==> src/rtl/imem_loader.sv <==
// imem_loader: boot-time byte-stream loader for the instruction memory.
// Holds the core in reset until a checksummed image has been written.
module imem_loader #(
    parameter int ADDR_W = 8
) (
    input  logic              clk,
    input  logic              rst,
    input  logic              rx_valid,
    output logic              rx_ready,
    input  logic [7:0]        rx_data,
    output logic              imem_we,
    output logic [ADDR_W-1:0] imem_waddr,
    output logic [31:0]       imem_wdata,
    output logic              core_rst_n,
    output logic              done,
    output logic              error,
    output logic [ADDR_W:0]   word_count
);

    typedef enum logic [2:0] {
        S_HDR_LO,
        S_HDR_HI,
        S_LOAD,
        S_CHECK,
        S_DONE,
        S_ERR
    } state_t;

    // Largest legal word count: a full memory.
    localparam logic [16:0] CAP = 17'(2 ** ADDR_W);

    state_t          state;
    logic [7:0]      n_lo;
    logic [ADDR_W:0] n_words;
    logic [7:0]      sum;
    logic [1:0]      k;
    logic [23:0]     wbuf;

    logic            accept;
    logic [16:0]     n_hdr;
    logic [7:0]      sum_nx;
    logic [ADDR_W:0] count_nx;

    // Handshake, header value, running checksum and next word count.
    always_comb begin
        accept   = rx_valid & rx_ready;
        n_hdr    = {1'b0, rx_data, n_lo};
        sum_nx   = sum + rx_data;
        count_nx = word_count + 1'b1;
    end

    // Loader FSM; every output is registered.
    always_ff @(posedge clk or negedge rst) begin
        if (!rst) begin
            state      <= S_HDR_LO;
            rx_ready   <= 1'b0;
            imem_we    <= 1'b0;
            imem_waddr <= '0;
            imem_wdata <= '0;
            core_rst_n <= 1'b0;
            done       <= 1'b0;
            error      <= 1'b0;
            word_count <= '0;
            n_lo       <= '0;
            n_words    <= '0;
            sum        <= '0;
            k          <= '0;
            wbuf       <= '0;
        end else begin
            imem_we <= 1'b0;
            // ready rises on the first edge after reset release
            if (state == S_HDR_LO && !rx_ready) begin
                rx_ready <= 1'b1;
            end
            if (accept) begin
                sum <= sum_nx;
                case (state)
                    S_HDR_LO: begin
                        n_lo  <= rx_data;
                        state <= S_HDR_HI;
                    end
                    S_HDR_HI: begin
                        if (n_hdr > CAP) begin
                            state    <= S_ERR;
                            error    <= 1'b1;
                            rx_ready <= 1'b0;
                        end else if (n_hdr == 17'd0) begin
                            state <= S_CHECK;
                        end else begin
                            n_words <= n_hdr[ADDR_W:0];
                            state   <= S_LOAD;
                        end
                    end
                    S_LOAD: begin
                        k <= k + 2'd1;
                        if (k == 2'd3) begin
                            imem_we    <= 1'b1;
                            imem_wdata <= {rx_data, wbuf};
                            imem_waddr <= word_count[ADDR_W-1:0];
                            word_count <= count_nx;
                            if (count_nx == n_words) begin
                                state <= S_CHECK;
                            end
                        end else begin
                            wbuf[8*k +: 8] <= rx_data;
                        end
                    end
                    S_CHECK: begin
                        rx_ready <= 1'b0;
                        if (sum_nx == 8'h00) begin
                            state      <= S_DONE;
                            done       <= 1'b1;
                            core_rst_n <= 1'b1;
                        end else begin
                            state <= S_ERR;
                            error <= 1'b1;
                        end
                    end
                    default: begin
                    end
                endcase
            end
        end
    end

endmodule

==> config.mk <==
export PLATFORM = ihp-sg13g2
export DESIGN_NAME = imem_loader
export DESIGN_NICKNAME = d
export VERILOG_FILES = /design/src/rtl/imem_loader.sv
export SDC_FILE = /design/constraint.sdc
export NUM_CORES = 1
export LEC_CHECK = 0
export BUFFER_PORTS_ARGS = -buffer_cell sg13g2_buf_2
export CORE_MARGIN = 24
export CORE_UTILIZATION = 35
export DETAILED_ROUTE_END_ITERATION = 7
export PLACE_DENSITY = 0.52
export SLEW_MARGIN = 20
export SYNTH_ARGS = -nofsm -noshare
export SYNTH_HDL_FRONTEND = slang
export SYNTH_SLANG_ARGS = --single-unit
==> constraint.sdc <==
create_clock -name clk -period 1.7 [get_ports clk]
set_input_delay 0.085 -clock clk [delete_from_list [all_inputs] [get_ports clk]]
set_output_delay 0.085 -clock clk [all_outputs]
set_load 0.01 [all_outputs]
==> results by group, run 1 <==
Cells and area
  • Number of antenna repair diodes: 0
  • Net count, final: 541
  • Share of layout cells above drive strength 1: 18.2%
  • P&R area growth vs syn: 15.6%

GRT
  • GRT Util Overall: 5.24%
  • First-pass GRT wire length: 26,100 µm
  • Number of global-route vias before repair: 3,672
  • Largest net degree at the start of global routing: 17
  • Congestion Overflow GR: 0
  • Initial antenna violation count: 0

Clocking
  • Clk pin slew, worst setup/hold paths: 0.03 ns
  • Post-CTS sizing: 0
  • Sink Count: 107
  • Clock Latency Late Sink: 0.30 ns
  • CTS tree: done
  • Num CTS Buffers: 17
  • Clock Root Buffer: buf_8
  • Max Root-Sink Buffers: 2
  • H-tree Lvls: 4

Drt
  • DRT Pass-1 Iters: 4
  • Wire length on Metal4: 225 µm
  • Via count: 3,375
  • WL Metal3: 8330 µm
  • Antenna Violating Nets Remaining: 0
  • DRT iter0 DRCs: 120
  • Post-Route WL: 16,900 µm
  • Vias per cell: 6.33
  • Metal2 WL: 8380 µm
  • DR WL/cell: 31.8 µm
  • Post-route DRC: 0

Logic synthesis
  • Net Count, Synth: 440
  • Synth Register Bits: 107
  • Top cell type's share of synthesized area: 57.0%
  • Top-count cell post-synth: dfrbpq_1
  • Synthesized cell area: 9200 µm²
  • Area leader, netlist: dfrbpq_1
  • Ys flop type: dfrbpq_1
  • Synth area leaders: dfrbpq_1 57%, mux2_1 16%, xnor2_1 3.9%
  • Synth unique cells: 34
  • Cell count after synthesis: 429
  • Most frequent cells after synthesis: 107 x dfrbpq_1, 82 x mux2_1, 25 x xnor2_1, 22 x buf_1, 21 x nor2_1
  • Sequential-to-total area share from yosys stat: 57.0%
  • Yosys Warn Count: 1
  • Syn avg cell area: 21.4 µm²

Job
  • Max-Cap Viols: 0

Setup path
  • Worst R2R Path Depth: 7
  • Crit-path slowest cell: nor4_2
  • Worst endpoint required time: 1.88 ns
  • Critical Path Source Type: register
  • CP Capture Point: done
  • Setup slack, reg-to-reg: 0.16 ns
  • Worst path most repeated cell: a221oi_1
  • CP startpoint: sum[1]
  • Max stage delay on crit path: 0.27 ns
  • Arrival time worst endpoint: 1.72 ns
  • CP endpoint kind: register
  • CP Class: register to register
  • CP max FO: 6
  • Reg-to-Reg Start: sum[1]
  • Worst R2R End: done
  • Crit-path cells: nand2_2 -> a221oi_1 -> nor4_2 -> and4_2 -> o21ai_1 -> a221oi_1 -> a21o_1

Timing
  • Period minus WS final: 1.54 ns
  • # setup viols final: 0
  • Slew Limit Headroom: 88.0%
  • Period utilisation layout: 90.7%
  • Pins over their fanout limit: 1
  • Fmax: 0.649 GHz
  • RSZ-0062 raised after global routing: no
  • Pins over their slew limit: 0
  • Final Hold Fails: 0
  • Setup tns final: 0 ns
  • Clock Skew: 0.00632 ns
  • Worst-margin pin slew: 0.301 ns

Outcome
  • Failing checks: max-fanout violations
  • Status: complete, but fails checks

Worst hold path
  • Worst Hold Class: input pin to register

Floorplanning
  • DIE AREA: 44,200 µm²
  • Initial Util: 35.8%
  • Well tap count: 0
  • Die width: 210 µm
  • I/O pin count: 65
  • Die Span Y: 210 µm
  • Cell Rows: 42
  • Placeable Area: 25,700 µm²

Place
  • RePlAce Congestion: 0.508
  • I/O Buffers: 64
  • Final HPWL DP: 13,100 µm

Pwr
  • Worst vdd ir: 7970 µV
  • Total power: 8.29 mW
  • PwrDens: 779 nW/µm²
  • LEAKAGE: 1010 nW
[cell type report]
| class | count | area, µm² |
|---|---|---|
| fillers | 1518 | 15000 |
| flip-flops and latches | 107 | 5240 |
| clock buffers | 17 | 749 |
| clock inverters | 5 | 27.2 |
| multi-input cells | 272 | 3510 |
| inverters | 10 | 54.4 |
| repair buffers | 122 | 1060 |
[cells in the final DEF (no fill, tap or decap), types with 7 or more instances in the layout]
cell and count:
mux2_1 82, buf_16 16, nand2_1 20, and2_1 9
nor2_1 21, buf_1 49, a21oi_1 12, nand4_1 8
xor2_1 14, inv_1 15, buf_2 68, nor2b_1 7
o21ai_1 11, xnor2_1 25, nand3_1 8, dfrbpq_1 107
nand2b_1 7, nor3_1 7
[critical path, delay by kind of cell, from the launching register on]
kind	cells	cell delay [ns]
AO/OA/AOI/OAI	4	0.57
flip-flops	1	0.24
AND/OR/NAND/NOR	3	0.61
[timing repair]
item / CTS / global route
hold buffers: 1 / 0
endpoints found under the setup margin: 0 / 0
endpoints found under the hold margin: 2 / 0
setup buffers: 0 / 0
[how the worst min path moves through the flow]
stage | cells after the start | to | slack, ns | from
2_1_floorplan | 0 | done | 0.18 | rst
3_3_place_gp | 1 | sum[7] | 0.29 | sum[7]
3_5_place_dp | 1 | sum[7] | 0.29 | sum[7]
4_1_cts | 2 | wbuf[8] | 0.01 | rx_data[0]
5_1_grt | 2 | wbuf[22] | 0.02 | rx_data[6]
6_report | 2 | wbuf[8] | 0.03 | rx_data[0]
[state kept, by name (all words and copies together) (netlist names), 2 cells and up]
register    cells
n_lo            8
state           3
wbuf           24
imem_waddr      8
k               2
n_words         9
word_count      9
sum             8
imem_wdata     32
[routing by layer]
metal | share of wire [%] | global-route usage [%]
Metal2 | 49 | 11.8
Metal3 | 49 | 9.37
Metal4 | 1.3 | 0
Metal5 | 0 | 0
[cells by family after synthesis]
logic type / synth area share, %
AOI/OAI and AO/OA: 4.20
and+or+nand+nor: 11.6
DFF: 57.0
xor gates and xnor gates: 6.15
buffers and inverters: 4.89
muxes: 16.2
[per-stage QoR]
stage	instances	setup slack, ns	hold slack (ns)	util, %	instance area, µm²
floorplan	429	0.318	0.182	-	9200
global placement	510	0.224	0.287	38.3	9840
detailed placement	510	0.165	0.291	38.3	9840
CTS	533	0.163	0.0142	41.4	10600
global route	533	0.0553	0.0161	41.4	10600
finish	533	0.158	0.0307	41.4	10600
[power by group]
part | internal [mW] | switching [mW]
clock network | 1.42 | 0.725
logic | 0.744 | 0.633
registers | 4.40 | 0.363
total | 6.56 | 1.72
Power figures use the tool's default switching activity.
==> run 2, diff against run 1 <==
Settings changed: ABC_AREA from default to 1.
==> results by group, run 2 <==
Drt
  • WL Metal3: 7190 µm (was 8330 µm)
  • Post-route DRC: 0 (unchanged)
  • Post-Route WL: 14,900 µm (was 16,900 µm)
  • DR WL/cell: 26.8 µm (was 31.8 µm)
  • DRT iter0 DRCs: 183 (was 120)
  • Vias per cell: 5.88 (was 6.33)
  • Metal2 WL: 7620 µm (was 8380 µm)
  • DRT Pass-1 Iters: 4 (unchanged)
  • Wire length on Metal4: 83 µm (was 225 µm)
  • Antenna Violating Nets Remaining: 0 (unchanged)
  • Via count: 3,267 (was 3,375)

Clocking
  • H-tree Lvls: 4 (unchanged)
  • Post-CTS Setup Bufs: 0 (unchanged)
  • Num CTS Buffers: 17 (unchanged)
  • Hold_buf cts: 0 (was 1)
  • Clock Root Buffer: buf_8 (unchanged)
  • Sink Count: 107 (unchanged)
  • Clock Latency Late Sink: 0.30 ns (about the same)
  • Post-CTS sizing: 0 (unchanged)
  • Clk pin slew, worst setup/hold paths: 0.03 ns (about the same)
  • Max Root-Sink Buffers: 2 (unchanged)
  • CTS tree: done (unchanged)

Floorplanning
  • Cell Rows: 40 (was 42)
  • DIE AREA: 41,500 µm² (was 44,200 µm²)
  • Die width: 204 µm (was 210 µm)
  • Well tap count: 0 (unchanged)
  • I/O pin count: 65 (unchanged)
  • Initial Util: 36.0% (was 35.8%)
  • Placeable Area: 23,500 µm² (was 25,700 µm²)
  • Die Span Y: 204 µm (was 210 µm)

Logic synthesis
  • Top cell type's share of synthesized area: 61.9% (was 57.0%)
  • Top-count cell post-synth: dfrbpq_1 (unchanged)
  • Synth area leaders: dfrbpq_1 62%, mux2_1 7.3%, nand2_1 7.2% (was dfrbpq_1 57%, mux2_1 16%, xnor2_1 3.9%)
  • Synthesized cell area: 8470 µm² (was 9200 µm²)
  • Syn avg cell area: 19.0 µm² (was 21.4 µm²)
  • Yosys Warn Count: 1 (unchanged)
  • Cell count after synthesis: 446 (was 429)
  • Synth unique cells: 27 (was 34)
  • Net Count, Synth: 457 (was 440)
  • Most frequent cells after synthesis: 107 x dfrbpq_1, 84 x nand2_1, 42 x nor2_1, 38 x o21ai_1, 34 x mux2_1 (was 107 x dfrbpq_1, 82 x mux2_1, 25 x xnor2_1, 22 x buf_1, 21 x nor2_1)
  • Synth Register Bits: 107 (unchanged)
  • Sequential-to-total area share from yosys stat: 61.9% (was 57.0%)
  • Ys flop type: dfrbpq_1 (unchanged)
  • Area leader, netlist: dfrbpq_1 (unchanged)

Setup path
  • Setup slack, reg-to-reg: 0.20 ns (was 0.16 ns)
  • CP max FO: 8 (was 6)
  • Worst endpoint required time: 1.89 ns (was 1.88 ns)
  • CP endpoint kind: register (unchanged)
  • Arrival time worst endpoint: 1.68 ns (was 1.72 ns)
  • Worst R2R Path Depth: 13 (was 7)
  • CP Class: register to register (unchanged)
  • Reg-to-Reg Start: word_count[0] (was sum[1])
  • Worst R2R End: state[0] (was done)
  • Critical Path Source Type: register (unchanged)
  • CP Capture Point: state[0] (was done)
  • CP startpoint: word_count[0] (was sum[1])

Timing
  • Worst-margin pin slew: 0.278 ns (was 0.301 ns)
  • Period minus WS final: 1.50 ns (was 1.54 ns)
  • Pins over their fanout limit: 1 (unchanged)
  • Slew Limit Headroom: 88.9% (was 88.0%)
  • # setup viols final: 0 (unchanged)
  • RSZ-0062 raised after global routing: no (unchanged)
  • Final Hold Fails: 0 (unchanged)
  • Worst setup margin: 0.203 ns (was 0.158 ns)
  • Setup tns final: 0 ns (unchanged)
  • Pins over their slew limit: 0 (unchanged)
  • Clock Skew: 0.00593 ns (was 0.00632 ns)
  • Period utilisation layout: 88.0% (was 90.7%)
  • Fmax: 0.668 GHz (was 0.649 GHz)

Place
  • RePlAce Congestion: 0.518 (was 0.508)
  • Pre-CTS setup slack: 0.180 ns (was 0.165 ns)
  • Placed insts: 534 (was 510)
  • I/O Buffers: 64 (unchanged)
  • Final HPWL DP: 11,400 µm (was 13,100 µm)
  • DP Area: 9220 µm² (was 9840 µm²)

Cells and area
  • Most frequent cells in the layout: 107 x dfrbpq_1, 84 x nand2_1, 67 x buf_2 (was 107 x dfrbpq_1, 82 x mux2_1, 68 x buf_2)
  • Non-filler cells, final: 556 (was 533)
  • Final Cell Area: 10000 µm² (was 10,600 µm²)
  • Fillcell total: 1,406 (was 1,518)
  • Share of layout cells above drive strength 1: 18.5% (was 18.2%)
  • Number of antenna repair diodes: 0 (unchanged)
  • Net count, final: 564 (was 541)
  • P&R area growth vs syn: 18.0% (was 15.6%)
  • Largest register FFs: 32 (unchanged)
  • Biggest regs: imem_wdata: 32 flops, wbuf: 24 flops (unchanged)
  • Most common cell after layout, fill and taps aside: dfrbpq_1 (unchanged)
  • Largest Register: imem_wdata (unchanged)

GRT
  • First-pass GRT wire length: 23,400 µm (was 26,100 µm)
  • Congestion Overflow GR: 0 (unchanged)
  • Largest net degree at the start of global routing: 17 (unchanged)
  • GRT Util Overall: 5.05% (was 5.24%)
  • Number of global-route vias before repair: 3,583 (was 3,672)
  • Initial antenna violation count: 0 (unchanged)

Outcome
  • Status: complete, but fails checks (unchanged)
  • Failing checks: max-fanout violations (unchanged)

Worst hold path
  • Worst Hold Class: input pin to async pin (was input pin to register)

Job
  • Max-Cap Viols: 0 (unchanged)

Pwr
  • PwrDens: 610 nW/µm² (was 779 nW/µm²)
  • Worst vdd ir: 13,800 µV (was 7970 µV)
  • LEAKAGE: 905 nW (was 1010 nW)
[run 2: cell type report]
cell class / instances / area [µm²] / share of cell area (%)
Timing Repair Buffer: 106 / 891 / 8.91
Multi-Input combinational cell: 290 / 2900 / 29.0
Clock inverter: 5 / 27.2 / 0.272
Sequential cell: 107 / 5240 / 52.4
Inverter: 31 / 189 / 1.89
Clock buffer: 17 / 749 / 7.49
[run 2: cells by family (layout without fill, tap and decap cells)]
logic type,count (synthesis),after routing,share of synthesized area (%)
XOR/XNOR,23,23,3.94
multiplexers,35,35,7.52
buffers and inverters,49,159,3.90
flip-flops,107,107,61.9
AND/OR/NAND/NOR,164,164,15.5
AO/OA/AOI/OAI,68,68,7.28
[run 2: worst max-delay path, cell delays in order (launching register included)]
cell and delay (ns):
dfrbpq_1 0.27, nand3_1 0.18, nor2_2 0.11, nand2_2 0.07, inv_2 0.05, nand4_1 0.15
nand2_1 0.10, xor2_1 0.13, nand2_2 0.06, nor2_2 0.06, nor2b_2 0.04, nor3_2 0.06
nand2_1 0.06, nand2_1 0.03
[run 2: metrics by stage]
stage | power (mW) | hold WS [ns] | util, %
final | 6.10 | 0.0162 | 42.5
after global placement | 3.98 | 0.280 | 39.2
after global routing | 6.29 | 0.000554 | 42.5
after detailed placement | 4.00 | 0.276 | 39.2
after floorplan | 3.88 | 0.182 | -
after CTS | 6.14 | 0.00417 | 42.5
[run 2: how the worst min path moves through the flow]
stage / start / depth (start not counted) / to / slack [ns]
after CTS: rx_data[1] / 3 / wbuf[1] / 0.004
after global routing: rst / 1 / error / 0.0006
after floorplan: rst / 0 / done / 0.18
final: rst / 1 / error / 0.02
after detailed placement: error / 2 / error / 0.28
after global placement: wbuf[3] / 2 / wbuf[3] / 0.28
[run 2: power breakdown]
| part | total (mW) | switching, mW | internal [mW] |
|---|---|---|---|
| sequential | 3.56 | 0.0452 | 3.51 |
| combinational | 0.408 | 0.229 | 0.180 |
| clock | 2.13 | 0.714 | 1.42 |
[run 2: layer usage]
metal	GRT usage (%)	part of all wire [%]
Metal4	0	0.56
Metal5	0	0
Metal3	8.76	48
Metal2	11.7	51
==> run 3, diff against run 2 <==
Settings changed: CORE_UTILIZATION 35 to 40, PLACE_DENSITY 0.52 to 0.58.
==> results by group, run 3 (synthesis results as in run 2) <==
Timing
  • RSZ-0062 raised after global routing: no (unchanged)
  • Setup tns final: 0 ns (unchanged)
  • Period minus WS final: 1.45 ns (was 1.50 ns)
  • Period utilisation layout: 85.5% (was 88.0%)
  • Worst setup margin: 0.247 ns (was 0.203 ns)
  • Pins over their slew limit: 0 (unchanged)
  • WHS: 0.00662 ns (was 0.0162 ns)
  • Clock Skew: 0.00637 ns (was 0.00593 ns)
  • Pins over their fanout limit: 1 (unchanged)
  • Slew Limit Headroom: 88.6% (was 88.9%)
  • # setup viols final: 0 (unchanged)
  • Worst-margin pin slew: 0.286 ns (was 0.278 ns)
  • Fmax: 0.688 GHz (was 0.668 GHz)
  • Final Hold Fails: 0 (unchanged)

Cells and area
  • Largest Register: imem_wdata (unchanged)
  • P&R area growth vs syn: 18.7% (was 18.0%)
  • Fin util: 49.5% (was 42.5%)
  • Share of layout cells above drive strength 1: 18.8% (was 18.5%)
  • Number of antenna repair diodes: 0 (unchanged)
  • Most common cell after layout, fill and taps aside: dfrbpq_1 (unchanged)
  • Net count, final: 571 (was 564)
  • Most frequent cells in the layout: 107 x dfrbpq_1, 84 x nand2_1, 69 x buf_2 (was 107 x dfrbpq_1, 84 x nand2_1, 67 x buf_2)
  • Biggest regs: imem_wdata: 32 flops, wbuf: 24 flops (unchanged)
  • Fillcell total: 1,178 (was 1,406)
  • Largest register FFs: 32 (unchanged)
  • Non-filler cells, final: 563 (was 556)

Job
  • Max-Cap Viols: 0 (unchanged)

Pwr
  • Switching Share: 16.2% (about the same)
  • NetSw: 985 µW (was 988 µW)
  • Worst vdd ir: 7370 µV (was 13,800 µV)
  • Internal power: 5.11 mW (about the same)
  • Clock share of power: 35.0% (about the same)
  • Sequential power share: 58.4% (was 58.3%)
  • Comb pwr share: 6.6% (was 6.7%)
  • PwrDens: 606 nW/µm² (was 610 nW/µm²)
  • LEAKAGE: 700 nW (was 905 nW)

Setup path
  • Arrival time worst endpoint: 1.63 ns (was 1.68 ns)
  • Critical Path Source Type: register (unchanged)
  • CP endpoint kind: register (unchanged)
  • CP startpoint: word_count[1] (was word_count[0])
  • CP Class: register to register (unchanged)
  • CP max FO: 6 (was 8)
  • Crit-path slowest cell: dfrbpq_1 (unchanged)
  • CP bufs+invs: 1 (unchanged)
  • Reg-to-Reg Start: word_count[1] (was word_count[0])
  • Crit-path cells: nand3_1 -> nor2_2 -> nand2_2 -> inv_2 -> nand4_1 -> xor2_1 -> xnor2_1 -> nor2_2 -> nor2b_2 -> nor3_2 -> nand2_1 -> nand2_1 (was nand3_1 -> nor2_2 -> nand2_2 -> inv_2 -> nand4_1 -> nand2_1 -> xor2_1 -> nand2_2 -> nor2_2 -> nor2b_2 -> nor3_2 -> nand2_1 -> nand2_1)
  • Max stage delay on crit path: 0.24 ns (was 0.27 ns)
  • Worst endpoint required time: 1.88 ns (was 1.89 ns)
  • Crit-path leading delay family: simple AND/OR/NAND/NOR gates (unchanged)

Place
  • RePlAce Congestion: 0.478 (was 0.518)
  • Final HPWL DP: 11,500 µm (was 11,400 µm)
  • Placed insts: 541 (was 534)
  • I/O Buffers: 64 (unchanged)
  • Pre-CTS setup slack: 0.226 ns (was 0.180 ns)

GRT
  • Congestion Overflow GR: 0 (unchanged)
  • GRT Util Overall: 5.53% (was 5.05%)
  • Number of global-route vias before repair: 3,588 (was 3,583)
  • Largest net degree at the start of global routing: 17 (unchanged)
  • Initial antenna violation count: 0 (unchanged)
  • First-pass GRT wire length: 23,400 µm (about the same)

Drt
  • Vias per cell: 5.82 (was 5.88)
  • DRT iter0 DRCs: 138 (was 183)
  • Antenna Violating Nets Remaining: 0 (unchanged)
  • Post-route DRC: 0 (unchanged)
  • DR WL/cell: 26.3 µm (was 26.8 µm)
  • Post-Route WL: 14,800 µm (was 14,900 µm)
  • DRT Pass-1 Iters: 4 (unchanged)
  • Via count: 3,276 (was 3,267)

Clocking
  • Hold_buf cts: 0 (unchanged)
  • H-tree Lvls: 4 (unchanged)
  • Clock Latency Late Sink: 0.30 ns (about the same)
  • Clock Root Buffer: buf_8 (unchanged)
  • Post-CTS Setup Bufs: 0 (unchanged)
  • CTS tree: done (unchanged)
  • Sink Count: 107 (unchanged)
  • Clk pin slew, worst setup/hold paths: 0.03 ns (about the same)
  • Post-CTS sizing: 0 (unchanged)
  • Max Root-Sink Buffers: 2 (unchanged)
  • Num CTS Buffers: 17 (unchanged)

Floorplanning
  • DIE AREA: 37,500 µm² (was 41,500 µm²)
  • Cell Rows: 37 (was 40)
  • Die Span Y: 194 µm (was 204 µm)
  • Initial Util: 41.7% (was 36.0%)
  • I/O pin count: 65 (unchanged)
  • Placeable Area: 20,300 µm² (was 23,500 µm²)
  • Die width: 194 µm (was 204 µm)
  • Well tap count: 0 (unchanged)

Worst hold path
  • Worst Hold Class: input pin to register (was input pin to async pin)
  • Min-delay src: rx_data[1]

Outcome
  • Failing checks: max-fanout violations (unchanged)
  • Status: complete, but fails checks (unchanged)
-- run 3: changes by cell type in the layout (fill, tap and decap cells not counted), sizes merged --
cell,change
buf,+7
-- run 3: worst reg2reg max path, stage by stage (launching register included) --
cell      delay (ns)
dfrbpq_1        0.24
nand3_1         0.18
nor2_2          0.11
nand2_2         0.07
inv_2           0.05
nand4_1         0.13
xor2_1          0.15
xnor2_1         0.12
nor2_2          0.07
nor2b_2         0.04
nor3_2          0.06
nand2_1         0.06
nand2_1         0.04
-- run 3: path summary, 6_finish.rpt --
| kind | to | slack [ns] | cells past startpoint |
|---|---|---|---|
| worst max-delay path | state[0] | 0.25 | 12 |
| worst min-delay path | imem_wdata[25] | 0.007 | 3 |
| worst max register to register | state[0] | 0.25 | 12 |
| worst min register to register | wbuf[15] | 0.29 | 2 |
| max in group asynchronous | imem_wdata[15] | 1.11 | 4 |
| min in group asynchronous | imem_wdata[1] | 0.12 | 2 |
-- run 3: area by class of cell --
type                            instances  area (µm²)  area share (%)
Clock inverter                          5        27.2           0.271
Inverter                               31         189            1.88
Multi-Input combinational cell        290        2900            28.8
Timing Repair Buffer                  113         953            9.47
Sequential cell                       107        5240            52.1
Clock buffer                           17         749            7.45
-- run 3: per-stage QoR --
| step | total power [mW] | area, µm² |
|---|---|---|
| 2_1_floorplan | 3.88 | 8470 |
| 3_3_place_gp | 3.98 | 9280 |
| 3_5_place_dp | 3.99 | 9280 |
| 4_1_cts | 6.14 | 10100 |
| 5_1_grt | 6.29 | 10100 |
| 6_report | 6.10 | 10100 |
-- run 3: power by group through the flow --
| stage | Clock (mW) | Combinational [mW] | Sequential, mW |
|---|---|---|---|
| after global placement | 0 | 0.398 | 3.58 |
| after CTS | 2.18 | 0.409 | 3.56 |
| final | 2.13 | 0.404 | 3.56 |
| after floorplan | 0 | 0.298 | 3.58 |
| after detailed placement | 0 | 0.405 | 3.59 |
| after global routing | 2.27 | 0.458 | 3.57 |
-- run 3: per-layer routing --
layer | up-vias | wire length, µm | track usage (%)
Metal4 | 0 | 23 | 0
Metal5 | - | 0 | 0
Metal2 | 1480 | 7970 | 13.3
Metal1 | 1786 | - | -
Metal3 | 10 | 6800 | 9.23
